==> config.mk <==
export PLATFORM = asap7
export DESIGN_NAME = seg_scan_driver
export DESIGN_NICKNAME = d
export VERILOG_FILES = /design/src/rtl/seg_pkg.sv /design/src/rtl/seg7_decode.sv /design/src/rtl/seg_scan_driver.sv
export SDC_FILE = /design/constraint.sdc
export NUM_CORES = 1
export LEC_CHECK = 0
export BUFFER_PORTS_ARGS = -buffer_cell BUFx2_ASAP7_75t_R
export CORE_ASPECT_RATIO = 0.75
export CORE_MARGIN = 2
export CORE_UTILIZATION = 59
export CORNER = BC
export CTS_CLUSTER_SIZE = 40
export DETAILED_ROUTE_END_ITERATION = 16
export PLACE_DENSITY = 0.83
export SYNTH_ARGS = -nofsm -noshare
export SYNTH_HDL_FRONTEND = slang
export SYNTH_SLANG_ARGS = --single-unit
export TNS_END_PERCENT = 5
==> constraint.sdc <==
# times in ps, capacitances in fF
create_clock -name clk -period 360 [get_ports clk]
set_input_delay 36 -clock clk [delete_from_list [all_inputs] [get_ports clk]]
set_output_delay 36 -clock clk [all_outputs]
set_load 10 [all_outputs]
==> src/rtl/seg_pkg.sv <==
// Shared constants and types for the multiplexed 7-segment scan driver.
package seg_pkg;

  // Active-low {dp,g,f,e,d,c,b,a}; all ones turns every segment off.
  localparam logic [7:0] SEG_BLANK = 8'hFF;

  // Active-low glyphs for codes 0-9 and A,b,C,d,E,F; dp bit left off.
  localparam logic [15:0][7:0] SEG_PATTERNS = {
    8'h8E, 8'h86, 8'hA1, 8'hC6, 8'h83, 8'h88, 8'h90, 8'h80,
    8'hF8, 8'h82, 8'h92, 8'h99, 8'hB0, 8'hA4, 8'hF9, 8'hC0
  };

  typedef enum logic [0:0] {
    SHOW,
    DEAD
  } scan_state_t;

endpackage

==> src/rtl/seg7_decode.sv <==
// Combinational hex-to-7-segment decoder with decimal point and dark override.
module seg7_decode
  import seg_pkg::*;
(
  input  logic [3:0] i_code,
  input  logic       i_dp,
  input  logic       i_dark,
  output logic [7:0] o_seg
);

  // A dark digit turns off everything, including its decimal point.
  always_comb begin
    o_seg = SEG_BLANK;
    if (!i_dark) begin
      o_seg = SEG_PATTERNS[i_code];
      if (i_dp) begin
        o_seg[7] = 1'b0;
      end
    end
  end

endmodule

==> src/rtl/seg_scan_driver.sv <==
// Multiplexed 7-segment scan driver: one tube lit at a time, per-slot dead time,
// blink, leading-zero suppression and a per-frame snapshot of all inputs.
module seg_scan_driver
  import seg_pkg::*;
#(
  parameter int unsigned N_DIGITS     = 8,
  parameter int unsigned SCAN_DIV     = 100000,
  parameter int unsigned DEAD_CYC     = 16,
  parameter int unsigned BLINK_FRAMES = 64
) (
  input  logic                  clk,
  input  logic                  rst,
  input  logic [4*N_DIGITS-1:0] digits_i,
  input  logic [N_DIGITS-1:0]   dp_i,
  input  logic [N_DIGITS-1:0]   blank_i,
  input  logic [N_DIGITS-1:0]   blink_i,
  input  logic                  lz_en,
  output logic [N_DIGITS-1:0]   tube_pos,
  output logic [7:0]            seg,
  output logic                  frame_done
);

  localparam int unsigned DIV_W    = $clog2(SCAN_DIV);
  localparam int unsigned IDX_W    = $clog2(N_DIGITS);
  localparam int unsigned BLK_W    = $clog2(BLINK_FRAMES + 1);
  localparam int unsigned SHOW_CYC = SCAN_DIV - DEAD_CYC;

  localparam logic [DIV_W-1:0] DIV_LAST  = DIV_W'(SCAN_DIV - 1);
  localparam logic [DIV_W-1:0] SHOW_LAST = DIV_W'(SHOW_CYC - 1);
  localparam logic [IDX_W-1:0] IDX_LAST  = IDX_W'(N_DIGITS - 1);
  localparam logic [BLK_W-1:0] BLK_LAST  = BLK_W'(BLINK_FRAMES - 1);

  // Scan position and FSM
  logic [DIV_W-1:0] r_div;
  logic [IDX_W-1:0] r_idx;
  scan_state_t      r_state;
  scan_state_t      w_state_d;

  // Blink timing
  logic [BLK_W-1:0] r_blink_cnt;
  logic             r_blink_phase;

  // Frame snapshot
  logic [4*N_DIGITS-1:0] r_snap_digits;
  logic [N_DIGITS-1:0]   r_snap_dp;
  logic [N_DIGITS-1:0]   r_snap_blank;
  logic [N_DIGITS-1:0]   r_snap_blink;
  logic                  r_snap_lz;

  // Registered outputs
  logic [N_DIGITS-1:0] r_tube;
  logic [7:0]          r_seg;
  logic                r_frame_done;

  // Combinational helpers
  logic                  w_capture;
  logic                  w_frame_end;
  logic [4*N_DIGITS-1:0] w_src_digits;
  logic [N_DIGITS-1:0]   w_src_dp;
  logic [N_DIGITS-1:0]   w_src_blank;
  logic [N_DIGITS-1:0]   w_src_blink;
  logic                  w_src_lz;
  logic [N_DIGITS-1:0]   w_lz;
  logic [3:0]            w_code;
  logic                  w_dp;
  logic                  w_dark;
  logic [7:0]            w_seg_dec;
  logic [N_DIGITS-1:0]   w_tube_d;
  logic [7:0]            w_seg_d;

  assign w_capture   = (r_idx == '0) && (r_div == '0);
  assign w_frame_end = (r_idx == IDX_LAST) && (r_div == DIV_LAST);

  // The capture cycle already computes tube 0's output, so it reads the live inputs
  // that are being written into the snapshot at the same edge.
  assign w_src_digits = w_capture ? digits_i : r_snap_digits;
  assign w_src_dp     = w_capture ? dp_i     : r_snap_dp;
  assign w_src_blank  = w_capture ? blank_i  : r_snap_blank;
  assign w_src_blink  = w_capture ? blink_i  : r_snap_blink;
  assign w_src_lz     = w_capture ? lz_en    : r_snap_lz;

  // Leading-zero mask: walk down from the top digit while everything seen is zero or blank.
  always_comb begin
    logic chain;
    w_lz  = '0;
    chain = w_src_lz;
    for (int k = N_DIGITS - 1; k >= 1; k--) begin
      if (chain && (w_src_digits[4*k +: 4] == 4'h0) && !w_src_dp[k]) begin
        w_lz[k] = 1'b1;
      end
      chain = chain && ((w_src_digits[4*k +: 4] == 4'h0) || w_src_blank[k]) && !w_src_dp[k];
    end
  end

  // Select the digit in the current slot and work out whether it is dark.
  always_comb begin
    w_code = w_src_digits[4*r_idx +: 4];
    w_dp   = w_src_dp[r_idx];
    w_dark = w_src_blank[r_idx] || (w_src_blink[r_idx] && r_blink_phase) || w_lz[r_idx];
  end

  seg7_decode u_decode (
    .i_code (w_code),
    .i_dp   (w_dp),
    .i_dark (w_dark),
    .o_seg  (w_seg_dec)
  );

  // Slot divider and digit index; idx wraps straight back to 0 after the last tube.
  always_ff @(posedge clk) begin
    if (rst) begin
      r_div <= '0;
      r_idx <= '0;
    end else if (r_div == DIV_LAST) begin
      r_div <= '0;
      r_idx <= (r_idx == IDX_LAST) ? '0 : r_idx + 1'b1;
    end else begin
      r_div <= r_div + 1'b1;
    end
  end

  // FSM state register.
  always_ff @(posedge clk) begin
    if (rst) begin
      r_state <= SHOW;
    end else begin
      r_state <= w_state_d;
    end
  end

  // FSM next state plus next output values for the current slot position.
  always_comb begin
    w_state_d = r_state;
    w_tube_d  = '1;
    w_seg_d   = SEG_BLANK;
    unique case (r_state)
      SHOW: begin
        w_tube_d = ~(N_DIGITS'(1) << r_idx);
        w_seg_d  = w_seg_dec;
        if ((DEAD_CYC != 0) && (r_div == SHOW_LAST)) begin
          w_state_d = DEAD;
        end
      end
      DEAD: begin
        if (r_div == DIV_LAST) begin
          w_state_d = SHOW;
        end
      end
      default: begin
        w_state_d = SHOW;
      end
    endcase
  end

  // Snapshot all display inputs once per frame so a frame never tears.
  always_ff @(posedge clk) begin
    if (rst) begin
      r_snap_digits <= '0;
      r_snap_dp     <= '0;
      r_snap_blank  <= '0;
      r_snap_blink  <= '0;
      r_snap_lz     <= 1'b0;
    end else if (w_capture) begin
      r_snap_digits <= digits_i;
      r_snap_dp     <= dp_i;
      r_snap_blank  <= blank_i;
      r_snap_blink  <= blink_i;
      r_snap_lz     <= lz_en;
    end
  end

  // Blink phase flips every BLINK_FRAMES frames, only at frame boundaries.
  always_ff @(posedge clk) begin
    if (rst) begin
      r_blink_cnt   <= '0;
      r_blink_phase <= 1'b0;
    end else if (w_frame_end) begin
      if (r_blink_cnt == BLK_LAST) begin
        r_blink_cnt   <= '0;
        r_blink_phase <= ~r_blink_phase;
      end else begin
        r_blink_cnt <= r_blink_cnt + 1'b1;
      end
    end
  end

  // Output registers.
  always_ff @(posedge clk) begin
    if (rst) begin
      r_tube       <= '1;
      r_seg        <= SEG_BLANK;
      r_frame_done <= 1'b0;
    end else begin
      r_tube       <= w_tube_d;
      r_seg        <= w_seg_d;
      r_frame_done <= w_frame_end;
    end
  end

  assign tube_pos   = r_tube;
  assign seg        = r_seg;
  assign frame_done = r_frame_done;

endmodule

======== Yosys cells after proc, flatten, opt, wreduce, memory -nomap -nowiden ========
Memory sizes are Yosys's and may differ from the RTL's.
Index checks and enable logic that the tools add are counted.
operators by class
  add/sub/neg operators ................... 3
  order comparisons ....................... 2
  eq/ne operators ......................... 4
  shifts and indexed selects .............. 2
  mux-type cells .......................... 27
  bitwise gates (word level) .............. 3
  reduce and logical (&&, ||, !) cells .... 57
operators by type and width
  cell                   number
  $eq 17x17->1 const B   2
  $mux 32                1
  $mux 8                 4
  $shiftx 32x6->4        1
  $logic_and 1x1->1      29
  $logic_not 4->1        7
  $add 17x1->17 const B  1
  $logic_not 17->1       1
  $mux 1                 15
  $bmux 1 s3             4
  $logic_or 1x1->1       8
  $not 8->8              1
  $shl 1x3->8 const A    1
  $add 7x1->7 const B    1
  $eq 7x6->1 const B     1
  $logic_not 1->1        7
  $mux 7                 1
  $lt 4x5->1 const B     1
  $lt 3x4->1 const B     1
  $reduce_or 2->1        2
  $add 3x1->3 const B    1
  $eq 3x3->1 const B     1
  $logic_not 3->1        1
  $mux 3                 1
  4 further kinds        5
storage, ports and cells
  register bits ........................... 103
  memory bits (read-only) ................. 128
  output and inout port bits .............. 17
  logic and storage cells ................. 112
  memories ................................ 1
memory list
  name              words  bits a word  read ports  clocked after memory_dff  write ports  line               source
  (name not given)  16     8            1           0                         0            seg7_decode.sv:15  o_seg = SEG_PATTERNS[i_code];

======== Depth between registers and ports, before layout ========
Gate-level depths: netlist of run 1.
  word-level depth ........................ 24
  gate-level depth with buffers ........... 13
  depth with buffers taken out ............ 9

======== Hierarchy ========
From an unflattened synthesis of run 1, not the netlist that was laid out.
second synthesis, totals
  cells, all modules ...................... 657
  area, all modules ....................... 83.077 um2
by module, submodules not included
  module           instances  cells an instance  area each (um2)  seq. area each (um2)
  seg_scan_driver  1          619                79.082           30.035
  seg7_decode      1          38                 3.995            0.000

======== Worst setup path after synthesis of run 1 ========
OpenSTA, ideal clock, no wires.
  path type ............................... flip-flop to flip-flop
  from .................................... register r_div[1]
  to ...................................... register r_div[16]
  library setup time ...................... 14.9 ps
  arrival ................................. 299.0 ps
  data required time ...................... 345.1 ps
  slack ................................... 46.1 ps
  stages on the path, launching flop included .. 10
  buffers on the path ..................... 0
  clock period less this slack ............ 313.9 ps
  path through ............................ DFFHQNx1 -> OR4x2 -> OR3x2 -> OR2x6 -> OR3x2 -> OR4x2 -> OR3x2 -> OR3x2 -> XOR2x2 -> AND2x4
on the way
  cells in the longest elaborated chain, start to end .. 2
  elaborated cells between the ends (all ways) .. 3
  classes of those cells .................. add/sub: 1; eq/ne: 1; reduce/logical: 1
RTL lines
  element                                                line                    source
  start: declaration                                     seg_scan_driver.sv:34   logic [DIV_W-1:0] r_div;
  start signal: assignment                               seg_scan_driver.sv:118  r_div <= r_div + 1'b1;
  branches (longest 2 deep; another with $add 17x1->17)  n/a
Parallel ways; which one is timed is not known.
A chain may end at the register's enable or synchronous reset.

======== Final worst setup path of run 1 ========
  from .................................... register r_div[0]
  to ...................................... register r_div[16]
Same word-level chain as after synthesis.

==> out/metrics.yaml, run 1 <==
status:
  outcome: "complete, no violations"
synth:
  ys_warn_count: 1
  yosysTopAreaCell: "DFFHQNx1"
  ys_seq_elements: 103
  syn_inst: 610
  synth_top_area_share_pct: 38.16
  syn_nets: 669
  netlist_area_um2: 78.72
  ys_types: 44
  synth.avg_cell_area_um2: 0.1290
  synthTopCellsByArea: "DFFHQNx1 38%, OA211x2 7.4%, NAND2x1 6.1%, AND3x1 5.0%, AO21x1 4.9%"
  synth-seq-area-share_pct: 38.16
power:
  power_mw: 1.078
  power_density_nw_per_um2: 12560
  netSwitchingPower_uw: 344.2
  peakVddDrop_uv: 3885
  intPower_uw: 733.3
  p_sw_share_pct: 31.94
  seqPwrFrac_pct: 47.4
  p_clk_share_pct: 23.0
  leakage_nw: 54.05
  comb_power_share_pct: 29.6
floorplan:
  pin_count: 76
  core-area_um2: 129.1
  die_w_um: 17.34
  rows: 36
  start_util_pct: 60.96
  die_area_um2: 242.8
  dieHeight_um: 14.00
setup_path:
  rrSetupSlack_ps: 34
  crit_chain: "OR4x2, OR3x2, OR2x6, OR3x2, OR4x2, OR3x2, OR3x2, XOR2x2, AND2x4"
  reg2reg_to: "r_div[16]"
  endpoint_kind: "flip-flop"
  worstReg2RegStart: "r_div[0]"
  path_class: "flip-flop to flip-flop"
  cp_slowest_cell: "DFFHQNx1"
  worstSetupStartpoint: "r_div[0]"
  critical_path.max_fanout: 7
  required_ps: 403
  worst_setup_path_start_kind: "flip-flop"
  crit_buf_inv: 0
  rr_worst_depth: 9
  cp_top_family: "simple AND/OR/NAND/NOR gates"
  worst_path_most_repeated_cell: "OR3x2"
  arrival_ps: 368
  cpPeakStageDelay_ps: 55
finish:
  nNetsFinal: 727
  n_antenna_cell: 0
  drive_above_1_share_pct: 36.40
  fill_cells: 663
  fin_util_pct: 66.43
  area_growth_pct: 8.965
routing:
  drtPass1Iterations: 3
  avgViaCountPerCell: 7.842
  wl_mm: 1.698
  route.vias.total: 5842
  wl_per_cell_um: 2.279
  first_iter_violations: 146
  antenna_left: 0
  drc_errors: 0
timing:
  worst_pin_slew_ps: 96.16
  hold_violations: 0
  fin_ws_ps: 34.35
  min_period_ps: 325.6
  fmax_ghz: 3.071
  skew_ps: 3.986
  finalSetupViolCount: 0
  slew_headroom_pct: 69.95
  finalCritPeriodShare_pct: 90.46
  tns_ps: 0
  slew_violations: 0
  grt_setup_unrepaired: "no"
grt:
  grt_max_degree: 48
  grt_overflow: 0
  grt_pass1_wl_mm: 2.702
  groute.usage.overall_pct: 8.427
  first_global_vias: 5235
clock_tree:
  path_clk_slew_ps: 22
  cts_setup_buffers: 0
  cts_buffer_depth: 2
  clockRootBuffer: "BUFx4"
  cts_buffers: 9
  ctsHoldBuffers: 0
  clock_sinks: 103
  htree_levels: 3
  clk_latency_ps: 50
  ctsResizeCount: 0
  cts_tree: "built"
placement:
  hpwlAfterDp_mm: 1.306
  dpl_worst_slack_ps: 32.87
  portBuffers: 75
  place.gp.congestion: 0.6151
run:
  drv_cap: 0
min_path:
  min_to: "r_snap_dp[0]"
  min_from: "dp_i[0]"
  hp-class: "input port to flip-flop"
  hold_depth: 3
[cells in the final DEF (no fill, tap or decap), types with 8 or more instances in the layout]
| cell | netlist | routed |
|---|---|---|
| AND2x2 | 36 | 36 |
| AND3x1 | 45 | 45 |
| AND4x1 | 15 | 15 |
| AO21x1 | 44 | 44 |
| AO221x1 | 10 | 10 |
| BUFx2 | 27 | 77 |
| BUFx3 | 8 | 10 |
| BUFx4 | 0 | 9 |
| DFFHQNx1 | 103 | 103 |
| INVx1 | 58 | 58 |
| NAND2x1 | 55 | 55 |
| NOR2x1 | 25 | 25 |
| OA211x2 | 50 | 50 |
| OA21x2 | 19 | 19 |
| OAI21x1 | 15 | 15 |
| OR2x2 | 8 | 8 |
| OR3x1 | 15 | 15 |
| OR4x1 | 11 | 11 |
[state kept, by name (all words and copies together) (netlist names), 3 cells and up]
name,cells
r_snap_digits,32
r_div,17
r_snap_blank,8
r_snap_blink,8
r_snap_dp,8
seg,8
tube_pos,8
r_blink_cnt,7
r_idx,3
[power groups by stage]
stage               Combinational (mW)  Clock [mW]  Sequential, mW
floorplan                        0.280           0           0.524
global placement                 0.314           0           0.527
detailed placement               0.317           0           0.528
CTS                              0.318       0.249           0.511
global route                     0.332       0.260           0.513
finish                           0.319       0.247           0.511
[synth_stat cells (all sizes together)]
| cell type | n |
|---|---|
| AOI221 | 1 |
| MAJ | 1 |
| OR4 | 13 |
| OR3 | 20 |
| OA21 | 19 |
| OR5 | 3 |
| AND5 | 3 |
| OR2 | 10 |
| AND2 | 38 |
| OA31 | 3 |
| OA222 | 1 |
| AND4 | 16 |
| AOI21 | 2 |
| INV | 58 |
| AOI22 | 1 |
| XNOR2 | 3 |
| AO221 | 10 |
| NAND2 | 56 |
| DFFHQN | 103 |
| NOR2 | 25 |
| OA211 | 50 |
| OAI21 | 15 |
| AO32 | 5 |
| NOR3 | 6 |
| AOI211 | 6 |
| BUF | 39 |
| AND3 | 45 |
| AO21 | 45 |
| AO22 | 2 |
| NAND3 | 4 |
| XOR2 | 6 |
| AO31 | 1 |
[cells by family (layout without fill, tap and decap cells)]
| logic type | Yosys count | in the layout | share of synthesized area (%) |
|---|---|---|---|
| buffers and inverters | 97 | 160 | 7.353 |
| DFF | 103 | 103 | 38.16 |
| adders and majority gates | 1 | 1 | 0.1667 |
| AOI/OAI and AO/OA | 161 | 161 | 23.47 |
| and+or+nand+nor | 239 | 239 | 29.02 |
| xor gates and xnor gates | 9 | 9 | 1.834 |
[per-layer routing]
layer,wire length [µm],track usage (%),vias to the layer above
M5,45,1.711,2
M4,263,4.165,43
M1,-,-,2263
M6,0,0,0
M2,675,20.71,3072
M3,714,14.70,462
M7,0,0,-
[worst max-delay path by stage]
stage	end	slack [ps]	cells after the start
after floorplan	r_div[16]	46	9
after global placement	r_div[16]	38	9
after detailed placement	r_div[16]	33	9
after CTS	r_div[16]	36	9
after global routing	r_div[16]	28	9
final	r_div[16]	34	9
[tightest hold or removal path, stage by stage]
cell,delay [ps]
BUFx2,11
OAI21x1,10
NOR2x1,7
[through the flow]
stage	instance area (µm²)	hold slack, ps	instances
2_1_floorplan	78.72	39.86	610
3_3_place_gp	84.05	41.89	729
3_5_place_dp	84.05	41.93	729
4_1_cts	85.77	0.8873	745
5_1_grt	85.77	0.4751	745
6_report	85.77	2.395	745
[cell type report]
class | instances | area (µm²) | share of cell area [%]
clock buffer | 13 | 1.414 | 1.649
clock inverter | 3 | 0.3062 | 0.3570
inverter | 58 | 2.537 | 2.958
multi-input combinational | 410 | 42.89 | 50.01
sequential | 103 | 30.03 | 35.02
tap | 72 | 2.100 | 2.448
timing repair buffer | 86 | 6.488 | 7.564
Note: power is estimated with default switching activity, not from simulation.
==> run 2: changes to the inputs <==
--- a/config.mk
+++ b/config.mk
@@ -15,5 +15,7 @@
 export PLACE_DENSITY = 0.83
 export SYNTH_ARGS = -nofsm -noshare
 export SYNTH_HDL_FRONTEND = slang
+export SYNTH_HIERARCHICAL = 1
+export SYNTH_MINIMUM_KEEP_SIZE = 0
 export SYNTH_SLANG_ARGS = --single-unit
 export TNS_END_PERCENT = 5
==> out/metrics.yaml, run 2 <==
clock_tree:
  clock_sinks: 103
  cts_buffer_depth: 2
  clockRootBuffer: "BUFx4"
  ctsHoldBuffers: 0
  path_clk_slew_ps: 23
  clk_latency_ps: 52
  ctsResizeCount: 0
  cts_setup_buffers: 0
  htree_levels: 3
  cts_tree: "built"
  cts_buffers: 9
routing:
  drtPass1Iterations: 4
  route.vias.total: 6530
  wl_per_cell_um: 2.366
  drc_errors: 0
  antenna_left: 0
  first_iter_violations: 239
  avgViaCountPerCell: 8.042
  wl_mm: 1.921
grt:
  busiest_layer: "M2"
  grt_pass1_wl_mm: 2.995
  groute.usage.overall_pct: 8.925
  grt_max_degree: 43
  use_m2_pct: 21.32
  grt_overflow: 0
  first_global_vias: 5848
  grt_util_m3_pct: 16.39
  grtUsagem4_pct: 3.557
timing:
  finalSetupViolCount: 0
  slew_violations: 0
  tns_ps: 0
  min_period_ps: 349.0
  finalCritPeriodShare_pct: 96.95
  hold_violations: 0
  fin_ws_ps: 10.97
  fmax_ghz: 2.865
  skew_ps: 4.620
  worst_pin_slew_ps: 84.45
  holdWs_ps: 3.232
  slew_headroom_pct: 73.61
  grt_setup_unrepaired: "no"
finish:
  largestRegisters: "r_snap_digits: 32 flops, r_div: 17 flops"
  final_common_cell: "DFFHQNx1"
  largest_reg_flops: 32
  final_cell_mix: "103 x DFFHQNx1, 75 x BUFx2, 66 x INVx1"
  drive_above_1_share_pct: 36.99
  nNetsFinal: 792
  n_antenna_cell: 0
  area_growth_pct: 11.35
  max_flop_register: "r_snap_digits"
placement:
  portBuffers: 75
  place.gp.congestion: 0.6051
  hpwlAfterDp_mm: 1.450
  dpl_worst_slack_ps: 14.96
floorplan:
  die_w_um: 17.70
  start_util_pct: 61.11
  core-area_um2: 135.9
  dieHeight_um: 14.28
  pin_count: 76
  die_area_um2: 252.7
  rows: 37
setup_path:
  required_ps: 409
  cpPeakStageDelay_ps: 47
  worst_path_most_repeated_cell: "AND3x1"
  crit_chain: "AND4x1, AND3x1, BUFx6f, AND3x1, AO21x1, AOI211x1, OR4x1, OA31x2, INVx3, NAND2x1, AND3x1, OR4x1, OR3x1"
  arrival_ps: 398
  critical_path.max_fanout: 31
  endpoint_kind: "flip-flop"
  worst_setup_path_start_kind: "flip-flop"
  cp_slowest_cell: "DFFHQNx1"
  path_class: "flip-flop to flip-flop"
synth:
  synth.avg_cell_area_um2: 0.1264
  synth_top_cells_by_count: "103 x DFFHQNx1, 66 x INVx1, 65 x NAND2x1, 58 x OA211x2, 54 x AND3x1"
  yosysMostFrequentCell: "DFFHQNx1"
  syn_nets: 716
  yosysTopAreaCell: "DFFHQNx1"
  synth-seq-area-share_pct: 36.15
  netlist_area_um2: 83.08
  ys.flop_type: "DFFHQNx1"
  synthTopCellsByArea: "DFFHQNx1 36%, OA211x2 8.1%, NAND2x1 6.8%, AND3x1 5.7%, AO21x1 4.9%"
  postSynth.asyncResetShare_pct: 0
  ys_warn_count: 33
  ys_types: 40
  synth_top_area_share_pct: 36.15
  syn_inst: 657
  ys_seq_elements: 103
power:
  leakage_nw: 60.39
  power_density_nw_per_um2: 12400
  peakVddDrop_uv: 4318
min_path:
  hp-class: "input port to flip-flop"
status:
  outcome: "complete, no violations"
run:
  drv_cap: 0
[run 2: changes by cell type in the layout (fill, tap and decap cells not counted), moves of 9 or more]
cell,change
NAND2x1,+9
OR4x1,+14
BUFx3,+20
AND4x1,+11
AND3x1,+9
OR3x1,+9
[run 2: kinds of logic after synthesis]
group / Yosys count / synth area share [%]
and+or+nand+nor: 276 / 31.03
AOI/OAI and AO/OA: 158 / 23.22
adders and majority gates: 1 / 0.1580
xor gates and xnor gates: 8 / 1.544
DFF: 103 / 36.15
buffers and inverters: 111 / 7.898
[run 2: worst max-delay path: cells and delay by family (launching register included)]
kind	cells	cell delay, ps
DFF	1	47
buffers and inverters	2	40
AOI/OAI and AO/OA	3	65
and+or+nand+nor	8	188
[run 2: final timing paths]
kind	start	to	slack, ps	cells past startpoint
worst min register to register	r_blink_cnt[3]	r_blink_cnt[3]	47	2
worst min-delay path	blink_i[1]	r_snap_blink[1]	3	2
worst max-delay path	r_div[8]	seg[0]	11	13
worst max register to register	r_div[8]	seg[0]	11	13
[run 2: per-layer routing]
metal	up-vias	share of wire, %	routed length (µm)
M7	-	0	0
M6	0	0	0
M5	0	3.2	62
M4	62	15	287
M3	579	45	856
M2	3385	37	715
M1	2504	-	-
[run 2: final cells by class]
cell class                 instances  area [µm²]
multi-input combinational        443       46.54
fill                             674       43.43
sequential                       103       30.03
timing repair buffer             107       8.384
inverter                          69       3.120
tap                               74       2.158
clock buffer                      12       1.910
clock inverter                     4      0.3645
[run 2: report_power, final]
| group | total (mW) | internal (mW) | switching [mW] |
|---|---|---|---|
| Sequential | 0.501 | 0.481 | 0.0193 |
| Clock | 0.305 | 0.148 | 0.157 |
| Combinational | 0.341 | 0.158 | 0.183 |
[run 2: stage by stage]
stage	std cells	total power, mW	util, %	cell area, µm²
after floorplan	657	0.8114	-	83.08
after global placement	796	0.8495	66.38	90.24
after detailed placement	796	0.8538	66.38	90.24
after CTS	812	1.145	68.05	92.51
after global routing	812	1.173	68.05	92.51
final	812	1.147	68.05	92.51
==> run 3: changes to the inputs <==
--- a/config.mk
+++ b/config.mk
@@ -8,11 +8,11 @@
 export BUFFER_PORTS_ARGS = -buffer_cell BUFx2_ASAP7_75t_R
 export CORE_ASPECT_RATIO = 0.75
 export CORE_MARGIN = 2
-export CORE_UTILIZATION = 59
+export CORE_UTILIZATION = 53
 export CORNER = BC
 export CTS_CLUSTER_SIZE = 40
 export DETAILED_ROUTE_END_ITERATION = 16
-export PLACE_DENSITY = 0.83
+export PLACE_DENSITY = 0.79
 export SYNTH_ARGS = -nofsm -noshare
 export SYNTH_HDL_FRONTEND = slang
 export SYNTH_HIERARCHICAL = 1
==> constraint.sdc (replaced) <==
# times in ps, capacitances in fF
create_clock -name clk -period 295 [get_ports clk]
set_input_delay 29.5 -clock clk [delete_from_list [all_inputs] [get_ports clk]]
set_output_delay 29.5 -clock clk [all_outputs]
set_load 10 [all_outputs]
==> out/metrics.yaml, run 3 (synthesis results as in run 2) <==
floorplan:
  rows: 39
  dieHeight_um: 14.84
  die_area_um2: 273.9
  core-area_um2: 151.3
  start_util_pct: 54.93
  pin_count: 76
  die_w_um: 18.46
power:
  peakVddDrop_uv: 6085
  seqPwrFrac_pct: 41.3
  leakage_nw: 70.29
  comb_power_share_pct: 33.5
  intPower_mw: 1.033
  p_clk_share_pct: 25.2
  netSwitchingPower_uw: 447.8
  power_mw: 1.481
  p_sw_share_pct: 30.24
  power_density_nw_per_um2: 14520
setup_path:
  endpoint_kind: "flip-flop"
  worstSetupStartpoint: "r_div[1]"
  worst_setup_path_start_kind: "flip-flop"
  rr_worst_depth: 13
  rrSetupSlack_ps: -30
  crit_end: "seg[0]"
  path_class: "flip-flop to flip-flop"
  required_ps: 344
  critical_path.max_fanout: 7
  reg2reg_to: "seg[0]"
  worstReg2RegStart: "r_div[1]"
  arrival_ps: 374
grt:
  groute.usage.overall_pct: 8.666
  grt_overflow: 0
  grt_pass1_wl_mm: 3.143
  grt_max_degree: 29
  first_global_vias: 6334
status:
  violations: "negative setup slack"
  outcome: "finished, violations left"
timing:
  finalCritPeriodShare_pct: 110.3
  fin_ws_ps: -30.45
  slew_violations: 0
  min_period_ps: 325.4
  slew_headroom_pct: 78.54
  fmax_ghz: 3.073
  hold_violations: 0
  finalSetupViolCount: 8
  skew_ps: 4.411
  holdWs_ps: 4.265
  grt_setup_unrepaired: "yes"
  worst_pin_slew_ps: 68.67
routing:
  drtPass1Iterations: 4
  wl_per_cell_um: 2.224
  wl_mm: 2.024
  drc_errors: 0
  first_iter_violations: 153
  avgViaCountPerCell: 7.625
  route.vias.total: 6939
  antenna_left: 0
finish:
  max_flop_register: "r_snap_digits"
  fill_cells: 767
  drive_above_1_share_pct: 45.19
  area_growth_pct: 22.73
  final_cell_mix: "103 x BUFx2, 101 x DFFHQNx1, 81 x BUFx3"
  n_antenna_cell: 0
  final_common_cell: "BUFx2"
  largestRegisters: "r_snap_digits: 32 flops, r_div: 17 flops"
  largest_reg_flops: 32
  nNetsFinal: 887
clock_tree:
  clockRootBuffer: "BUFx4"
  cts_buffers: 9
  path_clk_slew_ps: 24
  clk_latency_ps: 51
  cts_tree: "built"
  htree_levels: 3
  cts_buffer_depth: 2
  clock_sinks: 103
min_path:
  hp-class: "input port to flip-flop"
placement:
  portBuffers: 75
  hpwlAfterDp_mm: 1.508
  place.gp.congestion: 0.5963
run:
  drv_cap: 0
==> run 3: changes by cell type in the layout (fill, tap and decap cells not counted), sizes merged <==
cell,change
INV,-1
NAND2,+1
BUF,+94
==> run 3: layout make-up <==
| cell class | count | area [µm²] | share of cell area [%] |
|---|---|---|---|
| multi-input combinational | 444 | 47.02 | 46.12 |
| sequential | 103 | 30.06 | 29.49 |
| timing repair buffer | 201 | 17.19 | 16.86 |
| inverter | 69 | 3.164 | 3.103 |
| tap | 78 | 2.274 | 2.231 |
| clock buffer | 12 | 2.027 | 1.988 |
| clock inverter | 3 | 0.2187 | 0.2145 |
==> run 3: what timing repair did <==
action                                  CTS  global route
gates resized for setup                   5             5
setup buffers                             6             3
hold buffers                             28             0
endpoints found under the setup margin    8             8
gates cloned                              1             0
endpoints found under the hold margin    28             0
pin swaps                                 7             9
==> run 3: stage by stage <==
step / worst slack, ps / setup TNS (ps) / cells / area (µm²) / utilization, %
2_1_floorplan: -21.50 / -119.1 / 657 / 83.98 / -
3_3_place_gp: -27.47 / -185.9 / 857 / 96.24 / 63.63
3_5_place_dp: -30.78 / -202.4 / 857 / 96.24 / 63.63
4_1_cts: -25.56 / -168.3 / 907 / 101.4 / 67.01
5_1_grt: -34.95 / -259.6 / 910 / 102.0 / 67.41
6_report: -30.45 / -230.5 / 910 / 102.0 / 67.41
==> run 3: critical path, cell delays in order (launching register included) <==
cell      delay [ps]
DFFHQNx2          46
AND4x1            24
AND4x2            36
BUFx6f            19
AND3x1            18
AO21x1            16
AOI211x1          16
OR4x1             31
OA31x2            32
INVx3             11
NAND2x1           10
AND3x1            14
OR4x1             25
OR3x1             20
==> run 3: worst min-delay path by stage <==
| stage | from | end | slack, ps | cells past startpoint |
|---|---|---|---|---|
| final | digits_i[29] | r_snap_digits[29] | 4 | 3 |
| after global placement | r_blink_cnt[3] | r_blink_cnt[3] | 45 | 2 |
| after CTS | digits_i[29] | r_snap_digits[29] | 4 | 3 |
| after detailed placement | r_blink_cnt[3] | r_blink_cnt[3] | 46 | 2 |
| after global routing | digits_i[29] | r_snap_digits[29] | 2 | 3 |
| after floorplan | blink_i[0] | r_snap_blink[0] | 41 | 1 |
==> run 3: power groups by stage <==
stage	combinational, mW	clock (mW)	sequential (mW)
4_1_cts	0.483	0.374	0.611
5_1_grt	0.514	0.387	0.613
2_1_floorplan	0.371	0	0.630
6_report	0.496	0.373	0.611
3_3_place_gp	0.454	0	0.632
3_5_place_dp	0.460	0	0.632
==> run 3: metal layers <==
| layer | vias up | GRT usage [%] | routed length [µm] | part of all wire (%) |
|---|---|---|---|---|
| M7 | - | 0 | 0 | 0 |
| M6 | 0 | 0 | 0 | 0 |
| M5 | 0 | 2.404 | 68 | 3.4 |
| M4 | 56 | 3.336 | 289 | 14 |
| M3 | 545 | 16.78 | 937 | 46 |
| M2 | 3644 | 19.73 | 728 | 36 |
| M1 | 2694 | - | - | - |
